[src/rtl/uart_ctrl_pkg.sv]
// Shared definitions for the uart_tx arbiter and related UART control blocks.
// Holds the control FSM encoding and the requester-id width helper.
package uart_ctrl_pkg;

    typedef enum logic [1:0] {
        IDLE  = 2'b00,
        SEND  = 2'b01,
        DRAIN = 2'b10
    } state_t;

    function automatic int id_width(input int n);
        return (n > 1) ? $clog2(n) : 1;
    endfunction

endpackage

[src/rtl/uart_rr_arbiter.sv]
// Combinational round-robin pick: search starts one past i_ptr and wraps.
// Zero latency; o_any is low and o_winner is 0 when no input is valid.
module uart_rr_arbiter
    import uart_ctrl_pkg::*;
#(
    parameter int N   = 4,
    parameter int IDW = id_width(N)
) (
    input  logic [N-1:0]   i_valid,
    input  logic [IDW-1:0] i_ptr,
    output logic [IDW-1:0] o_winner,
    output logic           o_any
);

    logic [IDW-1:0] w_idx;

    always_comb begin
        o_winner = '0;
        o_any    = 1'b0;
        w_idx    = '0;
        for (int k = 1; k <= N; k++) begin
            w_idx = IDW'((int'(i_ptr) + k) % N);
            if (!o_any && i_valid[w_idx]) begin
                o_winner = w_idx;
                o_any    = 1'b1;
            end
        end
    end

endmodule

[src/rtl/uart_tx_arbiter.sv]
// Shares one uart_tx among N_REQ byte requesters, round-robin with optional packet lock.
// One registered grant per frame; the next grant needs one IDLE cycle after tx_ready returns.
module uart_tx_arbiter
    import uart_ctrl_pkg::*;
#(
    parameter int N_REQ     = 4,
    parameter int MAX_BURST = 16
) (
    input  logic                       clk,
    input  logic                       rst,
    input  logic [N_REQ-1:0]           req_valid,
    input  logic [N_REQ-1:0]           req_last,
    input  logic [8*N_REQ-1:0]         req_data,
    output logic [N_REQ-1:0]           req_ready,
    output logic [$clog2(N_REQ)-1:0]   grant_id,
    output logic                       busy,
    output logic                       locked,
    output logic [7:0]                 tx_data,
    output logic                       tx_send,
    input  logic                       tx_ready
);

    localparam int IDW = id_width(N_REQ);

    state_t           r_state, w_state_nxt;
    logic [IDW-1:0]   r_ptr, w_ptr_nxt;
    logic [IDW-1:0]   r_owner, w_owner_nxt;
    logic             r_lock, w_lock_nxt;
    logic [7:0]       r_cnt, w_cnt_nxt;
    logic [7:0]       r_tx_data, w_tx_data_nxt;
    logic             r_tx_send, w_tx_send_nxt;
    logic [N_REQ-1:0] r_req_ready, w_req_ready_nxt;
    logic [IDW-1:0]   r_grant_id, w_grant_id_nxt;
    logic             r_busy;

    logic             w_lock_hold;
    logic [N_REQ-1:0] w_mask;
    logic [IDW-1:0]   w_win;
    logic             w_any;
    logic [7:0]       w_sel_data;
    logic [7:0]       w_cnt_base;

    // Owner keeps exclusivity only while it still presents a byte.
    assign w_lock_hold = r_lock && req_valid[r_owner];
    assign w_mask      = w_lock_hold ? (req_valid & (N_REQ'(1) << r_owner)) : req_valid;

    uart_rr_arbiter #(.N(N_REQ), .IDW(IDW)) u_rr (
        .i_valid  (w_mask),
        .i_ptr    (r_ptr),
        .o_winner (w_win),
        .o_any    (w_any)
    );

    always_comb begin
        w_sel_data = '0;
        for (int i = 0; i < N_REQ; i++) begin
            if (w_win == IDW'(i)) w_sel_data = req_data[8*i +: 8];
        end
    end

    always_comb begin
        w_state_nxt     = r_state;
        w_ptr_nxt       = r_ptr;
        w_owner_nxt     = r_owner;
        w_lock_nxt      = r_lock;
        w_cnt_nxt       = r_cnt;
        w_tx_data_nxt   = r_tx_data;
        w_tx_send_nxt   = r_tx_send;
        w_req_ready_nxt = '0;
        w_grant_id_nxt  = r_grant_id;
        w_cnt_base      = w_lock_hold ? r_cnt : 8'd0;
        case (r_state)
            IDLE: begin
                if (r_lock && !req_valid[r_owner]) begin
                    w_lock_nxt = 1'b0;
                    w_cnt_nxt  = '0;
                end
                if (tx_ready && w_any) begin
                    w_tx_data_nxt   = w_sel_data;
                    w_tx_send_nxt   = 1'b1;
                    w_req_ready_nxt = N_REQ'(1) << w_win;
                    w_grant_id_nxt  = w_win;
                    w_ptr_nxt       = w_win;
                    w_state_nxt     = SEND;
                    if (!req_last[w_win] && ({1'b0, w_cnt_base} + 9'd1 < 9'(MAX_BURST))) begin
                        w_lock_nxt  = 1'b1;
                        w_owner_nxt = w_win;
                        w_cnt_nxt   = w_cnt_base + 8'd1;
                    end else begin
                        w_lock_nxt  = 1'b0;
                        w_cnt_nxt   = '0;
                    end
                end
            end
            SEND: begin
                if (!tx_ready) begin
                    w_tx_send_nxt = 1'b0;
                    w_state_nxt   = DRAIN;
                end
            end
            // uart_tx samples tx_data after ready falls, so data stays put here.
            DRAIN: begin
                if (tx_ready) w_state_nxt = IDLE;
            end
            default: w_state_nxt = IDLE;
        endcase
    end

    always_ff @(posedge clk or posedge rst) begin
        if (rst) begin
            r_state     <= IDLE;
            r_ptr       <= IDW'(N_REQ - 1);
            r_owner     <= '0;
            r_lock      <= 1'b0;
            r_cnt       <= '0;
            r_tx_data   <= '0;
            r_tx_send   <= 1'b0;
            r_req_ready <= '0;
            r_grant_id  <= '0;
            r_busy      <= 1'b0;
        end else begin
            r_state     <= w_state_nxt;
            r_ptr       <= w_ptr_nxt;
            r_owner     <= w_owner_nxt;
            r_lock      <= w_lock_nxt;
            r_cnt       <= w_cnt_nxt;
            r_tx_data   <= w_tx_data_nxt;
            r_tx_send   <= w_tx_send_nxt;
            r_req_ready <= w_req_ready_nxt;
            r_grant_id  <= w_grant_id_nxt;
            r_busy      <= (w_state_nxt != IDLE);
        end
    end

    assign req_ready = r_req_ready;
    assign grant_id  = r_grant_id;
    assign busy      = r_busy;
    assign locked    = r_lock;
    assign tx_data   = r_tx_data;
    assign tx_send   = r_tx_send;

endmodule

[config.mk]
export PLATFORM = ihp-sg13g2
export DESIGN_NAME = uart_tx_arbiter
export DESIGN_NICKNAME = d
export VERILOG_FILES = /design/src/rtl/uart_ctrl_pkg.sv /design/src/rtl/uart_rr_arbiter.sv /design/src/rtl/uart_tx_arbiter.sv
export SDC_FILE = /design/constraint.sdc
export NUM_CORES = 1
export LEC_CHECK = 0
export BUFFER_PORTS_ARGS = -buffer_cell sg13g2_buf_2
export CAP_MARGIN = 20
export CELL_PAD_IN_SITES_DETAIL_PLACEMENT = 0
export CELL_PAD_IN_SITES_GLOBAL_PLACEMENT = 2
export CORE_ASPECT_RATIO = 1.2
export CORE_UTILIZATION = 35
export DETAILED_ROUTE_END_ITERATION = 16
export GPL_ROUTABILITY_DRIVEN = 0
export GPL_TIMING_DRIVEN = 0
export PLACE_DENSITY_LB_ADDON = 0.12
export RECOVER_POWER = 50
export SYNTH_ARGS = -nofsm -noshare
export SYNTH_HDL_FRONTEND = slang
export SYNTH_HIERARCHICAL = 1
export SYNTH_SLANG_ARGS = --single-unit
export TNS_END_PERCENT = 1
[constraint.sdc]
create_clock -name clk -period 4.1 [get_ports clk]
set_input_delay 1.23 -clock clk [delete_from_list [all_inputs] [get_ports clk]]
set_output_delay 1.23 -clock clk [all_outputs]
set_load 0.005 [all_outputs]
==> results of run 1 <==
-- sequential cells by signal, summed over array words and instances, names as in the netlist --
signal	flops
tx_data	8
r_owner	2
busy	1
r_cnt	4
locked	1
r_ptr	2
tx_send	1
req_ready	4
grant_id	2
r_state	2
-- kinds of logic (layout without fill, tap and decap cells) --
group           Yosys count  after routing  share of synthesized area [%]
compound gates           23             23                           8.44
mux                      21             21                           21.6
xor+xnor                  3              3                           1.62
simple gates             40             40                           13.6
flops                    27             27                           49.3
buf+inv                  21             93                           5.47
-- area by class of cell --
| class | instances | area [um^2] | area share, % |
|---|---|---|---|
| Timing Repair Buffer | 66 | 557 | 16.8 |
| Inverter | 14 | 76.2 | 2.30 |
| Sequential cell | 27 | 1320 | 39.8 |
| Buffer | 7 | 70.8 | 2.13 |
| Clock buffer | 5 | 72.6 | 2.19 |
| Multi-Input combinational cell | 87 | 1220 | 36.6 |
| Clock inverter | 1 | 5.44 | 0.164 |
-- where the power goes --
group / internal, mW / switching (mW)
clock network: 0.0459 / 0.0557
logic: 0.232 / 0.168
registers: 0.484 / 0.0389
total: 0.762 / 0.262
-- cells in the mapped netlist, types with 3 or more instances --
| library cell | count | area, um^2 |
|---|---|---|
| nand2_1 | 8 | 58.1 |
| nor3_1 | 5 | 45.4 |
| and2_1 | 3 | 27.2 |
| mux2_1 | 11 | 200 |
| mux4_1 | 10 | 381 |
| nor2_1 | 6 | 43.5 |
| o21ai_1 | 14 | 127 |
| inv_1 | 14 | 76.2 |
| buf_1 | 4 | 29.0 |
| nor4_1 | 3 | 32.7 |
| a21oi_1 | 4 | 36.3 |
| or2_1 | 3 | 27.2 |
| nor2b_1 | 4 | 36.3 |
| a21o_1 | 3 | 38.1 |
| dfrbpq_1 | 27 | 1320 |
-- per-layer routing --
layer | global-route usage [%] | wire (um) | up-vias
Metal1 | - | - | 655
Metal2 | 12.4 | 3030 | 540
Metal3 | 9.01 | 2730 | 8
Metal4 | 0 | 19 | 0
Metal5 | 0 | 0 | -
-- through the flow --
step                      worst slack, ns  power (mW)  area (um^2)  cells  hold slack, ns
after detailed placement            0.774       0.946         3270    201           0.279
final                                1.00        1.02         3320    207           0.290
after global placement              0.892       0.929         3220    194           0.275
after floorplan                      1.15       0.815         2690    135           0.263
after CTS                            1.01        1.05         3350    207           0.295
after global routing                0.852        1.08         3320    207           0.322
-- worst paths after layout --
path	from	to	slack, ns
hold / removal	grant_id[0]$_DFFE_PP0P_	grant_id[0]$_DFFE_PP0P_	0.29
min in group asynchronous	rst	tx_data[1]$_DFFE_PP0P_	1.46
hold reg to reg	grant_id[0]$_DFFE_PP0P_	grant_id[0]$_DFFE_PP0P_	0.29
max in group asynchronous	rst	req_ready[1]$_DFF_PP0_	2.31
setup / recovery	req_valid[3]	tx_data[5]$_DFFE_PP0P_	1.00
setup reg to reg	r_owner[1]$_DFFE_PP0P_	tx_data[5]$_DFFE_PP0P_	1.76
-- critical path: cells and delay by family --
family	cells	cell delay [ns]
AND/OR/NAND/NOR	2	0.28
multiplexers	3	0.63
AO/OA/AOI/OAI	3	0.42
buffers and inverters	5	0.62
==> results.cfg, run 1 <==
[clock_tree]
clock_tree.root_cell = buf_4
worst_setup_hold_path_clk_slew_ns = 0.05
htree_levels = 2
cts.sinks = 27
cts_max_path_buffers = 2
cts_resized = 0
postCtsSetupRepairBufs = 0
clock_tree_from_tritoncts = built
clk_latency_worst_skew_pair_ns = 0.20
hold_bufs_inserted_after_cts = 0
cts_made_buffers = 5

[timing]
max_slew.worst_pin.slew_ns = 0.291
slew_viol_final = 0
fanout_violations = 0
max_freq_mhz = 323
finalHoldViolCount = 0
final.min_clock_period_ns = 3.10
worst_clock_skew_ns = 0.00804
grt_setup_unrepaired = false
setup_tns_after_final_layout_ns = 0
slew-limit-headroom_pct = 88.4
setup-violations-final = 0
period_share_pct = 75.5

[finish]
final_layout_size_suffix_gt1_share_pct = 25.1
layout.cells.most_common_list = buf_2, buf_1, dfrbpq_1
flow.area_growth_from_synthesis_pct = 23.6
most_common_library_cell_in_the_layout_ignoring_fill_and_taps = buf_2
post_layout_util_pct = 44.1
layout.nets = 251
count_of_inserted_antenna_diode_cells = 0
fillerInstances = 471

[grt]
globalRoute.totalOverflow = 0
grt_start_max_net_pins = 9
grt_use_total_pct = 5.29
antenna_found_initial = 0
first_global_vias = 1286
first_pass_grt_wire_length_um = 8700

[die]
die-height_um = 131
initial_utilization_pct = 35.7
design.core.area_um2 = 7530
tapcell.inserted = 0
boundaryPins = 60
placementRows = 25
floorplan.die_area_um2 = 15100
fp.dieW_um = 115

[routing]
via_count = 1203
drt-vias-per-instance = 5.81
route.final.wire_length_um = 5780
wl_per_cell_um = 27.9
detail_route.first_pass.iterations = 4
antenna_left = 0
drcViolationCount = 0
drt-initial-drc-count = 52

[critical_path]
critPathSlowestCell = mux4_1
worstPathMaxFanout = 8
startpoint_type_of_the_worst_setup_path = input port
worstRegToRegCells = 12
worst_endpoint_data_arrival_time_ns = 3.18
slowest_delay_ns = 0.30
crit_path_cell_trace = buf_2, mux4_1, and2_1, buf_2, a21oi_1, nor2b_1, a21oi_1, o21ai_1, buf_8, buf_1, buf_1, mux4_1, mux2_1
timing.critical_path.required_ns = 4.18
criticalPathCategory = in -> reg
critical_path.endpoint_type = flip-flop

[yosys]
postSynthCellCount = 135
syn-cell-area_um2 = 2690
synth_warnings = 4
netlist-cell-type-count = 27
synth-seq-area-share_pct = 49.3
yosys_register_bits = 27
postSynthNetCount = 178
avgSynthCellArea_um2 = 19.9
dominantRegCellSynth = dfrbpq_1

[worst_hold_path]
hold_path_class = reg -> reg
worst_hold_path.num_cells = 2

[power]
worst_ir_drop_vdd_uv = 1690
total_leakage_power_nw = 277
power_density_nw_per_um2 = 309

[placement]
dpl.hpwl_um = 4860
numPortBuffers = 59

[flow_run]
drv_cap = 0

[run_status]
run_status = completed
Note: power is estimated with default switching activity, not from simulation.
==> inputs of run 2 (changes only) <==
Settings changed: ABC_AREA from default to 1, CORE_UTILIZATION 35 to 31.
Clock period 4.1 ns to 3.25 ns, I/O delays scaled along.
==> results.cfg, run 2 <==
[grt]
first_global_vias = 1790
globalRoute.totalOverflow = 0
first_pass_grt_wire_length_um = 11200
grt_start_max_net_pins = 9
antenna_found_initial = 0
grt_use_total_pct = 5.56

[clock_tree]
cts_max_path_buffers = 2
cts_made_buffers = 5
clock_tree_from_tritoncts = built
worst_setup_hold_path_clk_slew_ns = 0.05
hold_bufs_inserted_after_cts = 0
htree_levels = 2
cts.sinks = 27
clock_tree.root_cell = buf_4
clk_latency_worst_skew_pair_ns = 0.20

[yosys]
postSynthCellCount = 228
fraction_of_synthesized_cell_area_taken_by_the_top_area_cell_type_pct = 42.1
post-synth-top-area-cell = dfrbpq_1
postSynthNetCount = 271
synth-seq-area-share_pct = 42.1
avgSynthCellArea_um2 = 13.8
netlist-cell-type-count = 27
synth_area_leaders = dfrbpq_1, nand2_1, nand3_1, inv_1, mux2_1
yosys_register_bits = 27
synth_warnings = 4
synth_common_cells = nand2_1, inv_1, dfrbpq_1, nor2_1, nand3_1
dominantRegCellSynth = dfrbpq_1
syn-cell-area_um2 = 3140
yosys.cell_count.top_type = nand2_1

[timing]
finalHoldViolCount = 0
fanout_violations = 0
final.min_clock_period_ns = 2.97
grt_setup_unrepaired = false
final_critical_path_setup_slack_ns = 0.281
max_slew.worst_pin.slew_ns = 0.271
worst_clock_skew_ns = 0.00379
finalHoldWorstSlack_ns = 0.301
period_share_pct = 91.4
setup-violations-final = 0
slew-limit-headroom_pct = 89.2
slew_viol_final = 0
max_freq_mhz = 337

[critical_path]
worstPathMaxFanout = 8
critical_path.endpoint_type = flip-flop
worst_endpoint_data_arrival_time_ns = 3.05
criticalPathCategory = in -> reg
startpoint_type_of_the_worst_setup_path = input port
timing.critical_path.required_ns = 3.33

[finish]
layout.nets = 354
flip_flop_count_of_the_largest_register_all_copies_and_words_added = 8
fillerInstances = 650
flow.area_growth_from_synthesis_pct = 22.7
post_layout_util_pct = 39.9
final_layout_size_suffix_gt1_share_pct = 24.8
most_common_library_cell_in_the_layout_ignoring_fill_and_taps = nand2_1
count_of_inserted_antenna_diode_cells = 0
layout.cells.most_common_list = nand2_1, buf_2, buf_1

[die]
floorplan.die_area_um2 = 18400
initial_utilization_pct = 32.5
design.core.area_um2 = 9650
boundaryPins = 60
fp.dieW_um = 127
placementRows = 28
tapcell.inserted = 0
die-height_um = 145

[routing]
wl_per_cell_um = 23.9
via_count = 1689
antenna_left = 0
drt-initial-drc-count = 81
detail_route.first_pass.iterations = 4
drcViolationCount = 0
drt-vias-per-instance = 5.45
route.final.wire_length_um = 7400

[placement]
dpl.hpwl_um = 5940
place_worst_setup_slack_ns = -0.0888
numPortBuffers = 59

[worst_hold_path]
hold_path_class = reg -> reg

[run_status]
run_status = completed

[flow_run]
drv_cap = 0
run 2: cells by family after synthesis:
logic type / share of synthesized area [%]
mux: 4.62
buf+inv: 7.40
compound gates: 6.47
simple gates: 38.4
xor+xnor: 0.925
flops: 42.1
run 2: path summary, 6_finish.rpt:
kind                                            to                     from  cells after the start  slack, ns
max                           r_cnt[2]$_DFFE_PP0P_             req_valid[1]                     22       0.28
min                        grant_id[1]$_DFFE_PP0P_  grant_id[1]$_DFFE_PP0P_                      2       0.30
max reg2reg                   r_cnt[2]$_DFFE_PP0P_   r_owner[0]$_DFFE_PP0P_                     21       0.86
min reg2reg                grant_id[1]$_DFFE_PP0P_  grant_id[1]$_DFFE_PP0P_                      2       0.30
max in group asynchronous   tx_data[7]$_DFFE_PP0P_                      rst                      4       1.66
min in group asynchronous   tx_data[6]$_DFFE_PP0P_                      rst                      3       1.21
run 2: through the flow:
stage | setup TNS (ns) | std cells | instance area [um^2]
global placement | -0.411 | 287 | 3670
global route | 0 | 310 | 3850
floorplan | 0 | 228 | 3140
detailed placement | -0.439 | 298 | 3750
finish | 0 | 310 | 3850
CTS | 0 | 304 | 3830
run 2: layer usage:
layer   GRT usage, %  part of all wire, %  vias to the layer above  wire length, um
Metal2          12.6                   51                      759             3760
Metal3          9.84                   49                        4             3620
Metal5             0                    0                        -                0
Metal4             0                 0.35                        0               26
Metal1             -                    -                      926                -
run 2: cell type report:
class                           instances  area [um^2]  area share [%]
Buffer                                  2         54.4            1.41
Clock buffer                            5         72.6            1.89
Multi-Input combinational cell        169         1580            41.1
Inverter                               30          178            4.62
Sequential cell                        27         1320            34.4
Timing Repair Buffer                   76          633            16.4
Clock inverter                          1         5.44           0.141
run 2: worst max-delay path, stage by stage:
cell,delay [ns]
buf_2,0.06
nand2_1,0.05
nor2_1,0.08
inv_1,0.07
nand2_2,0.05
nor2_2,0.05
nor2_2,0.14
a21oi_1,0.16
nand2_1,0.08
nand2_2,0.07
nor2_2,0.10
nand4_1,0.11
nand3_1,0.08
buf_4,0.11
buf_1,0.09
nor2_2,0.05
buf_1,0.16
a21oi_1,0.10
and3_1,0.20
nor2b_2,0.16
nand3_1,0.08
nand2_1,0.04
run 2: timing repair:
| item | in CTS | in global routing |
|---|---|---|
| endpoints found under the setup margin | 0 | 7 |
| setup buffers | 0 | 6 |
| gates resized for setup | 0 | 0 |
Power of run 2 is not shown: default switching activity piles up to over one toggle a cycle in this logic, so the estimate is an artifact.
==> inputs of run 3 (changes only) <==
Clock period 3.25 ns to 2.9 ns, I/O delays scaled along.
==> results.cfg, run 3 (synthesis gave the netlist of run 2 again) <==
[timing]
final.min_clock_period_ns = 2.68
slew_viol_final = 0
setup-violations-final = 0
finalHoldViolCount = 0
period_share_pct = 92.5
max_freq_mhz = 373
grt_setup_unrepaired = false
fanout_violations = 0
slew-limit-headroom_pct = 89.2
max_slew.worst_pin.slew_ns = 0.271
worst_clock_skew_ns = 0.00481

[routing]
drt-vias-per-instance = 5.45
drt-initial-drc-count = 55
antenna_left = 0
drcViolationCount = 0
route.final.wire_length_um = 7490
detail_route.first_pass.iterations = 4
wl_per_cell_um = 23.6
via_count = 1727

[placement]
placed_cells = 298
numPortBuffers = 59
dpl.hpwl_um = 5940

[critical_path]
worst_endpoint_data_arrival_time_ns = 2.77
flop2flop_setup_slack_ns = 0.67
critical_path.endpoint_type = flip-flop
crit-reg2reg-capture = r_cnt[2]$_DFFE_PP0P_
worst-path-buf-inv = 7
critical_path_cell_count = 24
startpoint_type_of_the_worst_setup_path = input port
worst_flop_to_flop_path_startpoint = r_owner[0]$_DFFE_PP0P_
worstRegToRegCells = 23
slowest_delay_ns = 0.19
top_cell_by_count_worst_path = nand2_1
critPathSlowestCell = and3_2
setup.worst_path.start = req_valid[0]
crit_path_cell_trace = buf_2, inv_1, nor3_2, inv_1, nand2_2, nor2_2, nor2_2, o21ai_1, inv_1, nand2_1, nand3_1, nand2_2, nor2_2, nand2_1, nand3_1, buf_4, nand2_1, inv_2, buf_4, a22oi_1, and3_2, nor2b_2, nand3_1, nand2_1
timing.critical_path.required_ns = 2.98
criticalPathCategory = in -> reg
delay_heaviest_family_cp = simple AND/OR/NAND/NOR gates
worstPathMaxFanout = 8
endpoint = r_cnt[2]$_DFFE_PP0P_

[clock_tree]
cts_max_path_buffers = 2
clock_tree.root_cell = buf_4
htree_levels = 2
cts.sinks = 27
hold_bufs_inserted_after_cts = 0
cts_made_buffers = 5
clk_latency_worst_skew_pair_ns = 0.20
clock_tree_from_tritoncts = built
worst_setup_hold_path_clk_slew_ns = 0.05

[die]
fp.dieW_um = 127
floorplan.die_area_um2 = 18400
placementRows = 28
boundaryPins = 60
design.core.area_um2 = 9650
tapcell.inserted = 0
initial_utilization_pct = 32.5
die-height_um = 145

[worst_hold_path]
hold_path_class = reg -> reg
worst_hold_path.num_cells = 2

[finish]
post_layout_util_pct = 40.9
final_layout_size_suffix_gt1_share_pct = 27.8
register_area_um2 = 1320
footprint_of_the_multi_input_gates_um2 = 1600
count_of_inserted_antenna_diode_cells = 0
layout.cells.most_common_list = nand2_1, buf_2, buf_1
fin_cells = 317
flow.area_growth_from_synthesis_pct = 25.8
most_common_library_cell_in_the_layout_ignoring_fill_and_taps = nand2_1
fillerInstances = 644
flip_flop_count_of_the_largest_register_all_copies_and_words_added = 8
layout.nets = 361

[grt]
grt_use_total_pct = 5.61
first_pass_grt_wire_length_um = 11300
antenna_found_initial = 0
globalRoute.totalOverflow = 0
grt_start_max_net_pins = 9
first_global_vias = 1799

[flow_run]
drv_cap = 0

[run_status]
run_status = completed
run 3: repair_timing:
action                                  4_1_cts  5_1_grt
resized for setup                             0       15
setup buffers                                 4        9
pin swaps                                     0       10
endpoints found under the setup margin        6        7
run 3: worst reg2reg max path: stages (launching register included):
cell,delay (ns)
dfrbpq_1,0.25
inv_1,0.05
nor2b_2,0.08
inv_1,0.04
nand2_1,0.06
nor2_2,0.08
nor2_2,0.09
o21ai_1,0.16
inv_1,0.06
nand2_1,0.06
nand3_1,0.11
nand2_2,0.06
nor2_2,0.04
nand2_1,0.04
nand3_1,0.09
buf_4,0.11
nand2_1,0.06
inv_2,0.05
buf_4,0.10
a22oi_1,0.08
and3_2,0.19
nor2b_2,0.14
nand3_1,0.08
nand2_1,0.04
run 3: stage by stage:
stage | cell area, um^2 | hold slack [ns] | TNS (ns) | setup slack (ns)
final | 3950 | 0.301 | 0 | 0.216
after global routing | 3950 | 0.322 | 0 | 0.00405
after CTS | 3870 | 0.304 | 0 | 0.0116
after detailed placement | 3750 | 0.291 | -2.36 | -0.334
after global placement | 3670 | 0.281 | -2.95 | -0.329
after floorplan | 3140 | 0.275 | 0 | 0.301
run 3: worst min-delay path by stage:
stage	startpoint	end
global placement	grant_id[1]$_DFFE_PP0P_	grant_id[1]$_DFFE_PP0P_
global route	grant_id[1]$_DFFE_PP0P_	grant_id[1]$_DFFE_PP0P_
detailed placement	grant_id[1]$_DFFE_PP0P_	grant_id[1]$_DFFE_PP0P_
floorplan	grant_id[0]$_DFFE_PP0P_	grant_id[0]$_DFFE_PP0P_
CTS	grant_id[1]$_DFFE_PP0P_	grant_id[1]$_DFFE_PP0P_
finish	grant_id[1]$_DFFE_PP0P_	grant_id[1]$_DFFE_PP0P_
run 3: final cells by class:
cell class	count	area share, %
multi-input combinational	169	40.4
clock buffer	5	1.84
timing repair buffer	83	18.1
buffer	2	1.38
clock inverter	1	0.138
inverter	30	4.60
sequential	27	33.5
run 3: metal layers:
metal / routed length (um) / vias up / global-route usage (%)
Metal5: 0 / - / 0
Metal4: 57 / 0 / 0
Metal3: 3670 / 14 / 9.94
Metal2: 3760 / 774 / 12.7
Metal1: - / 939 / -
Power of run 3 is left out for the same reason.
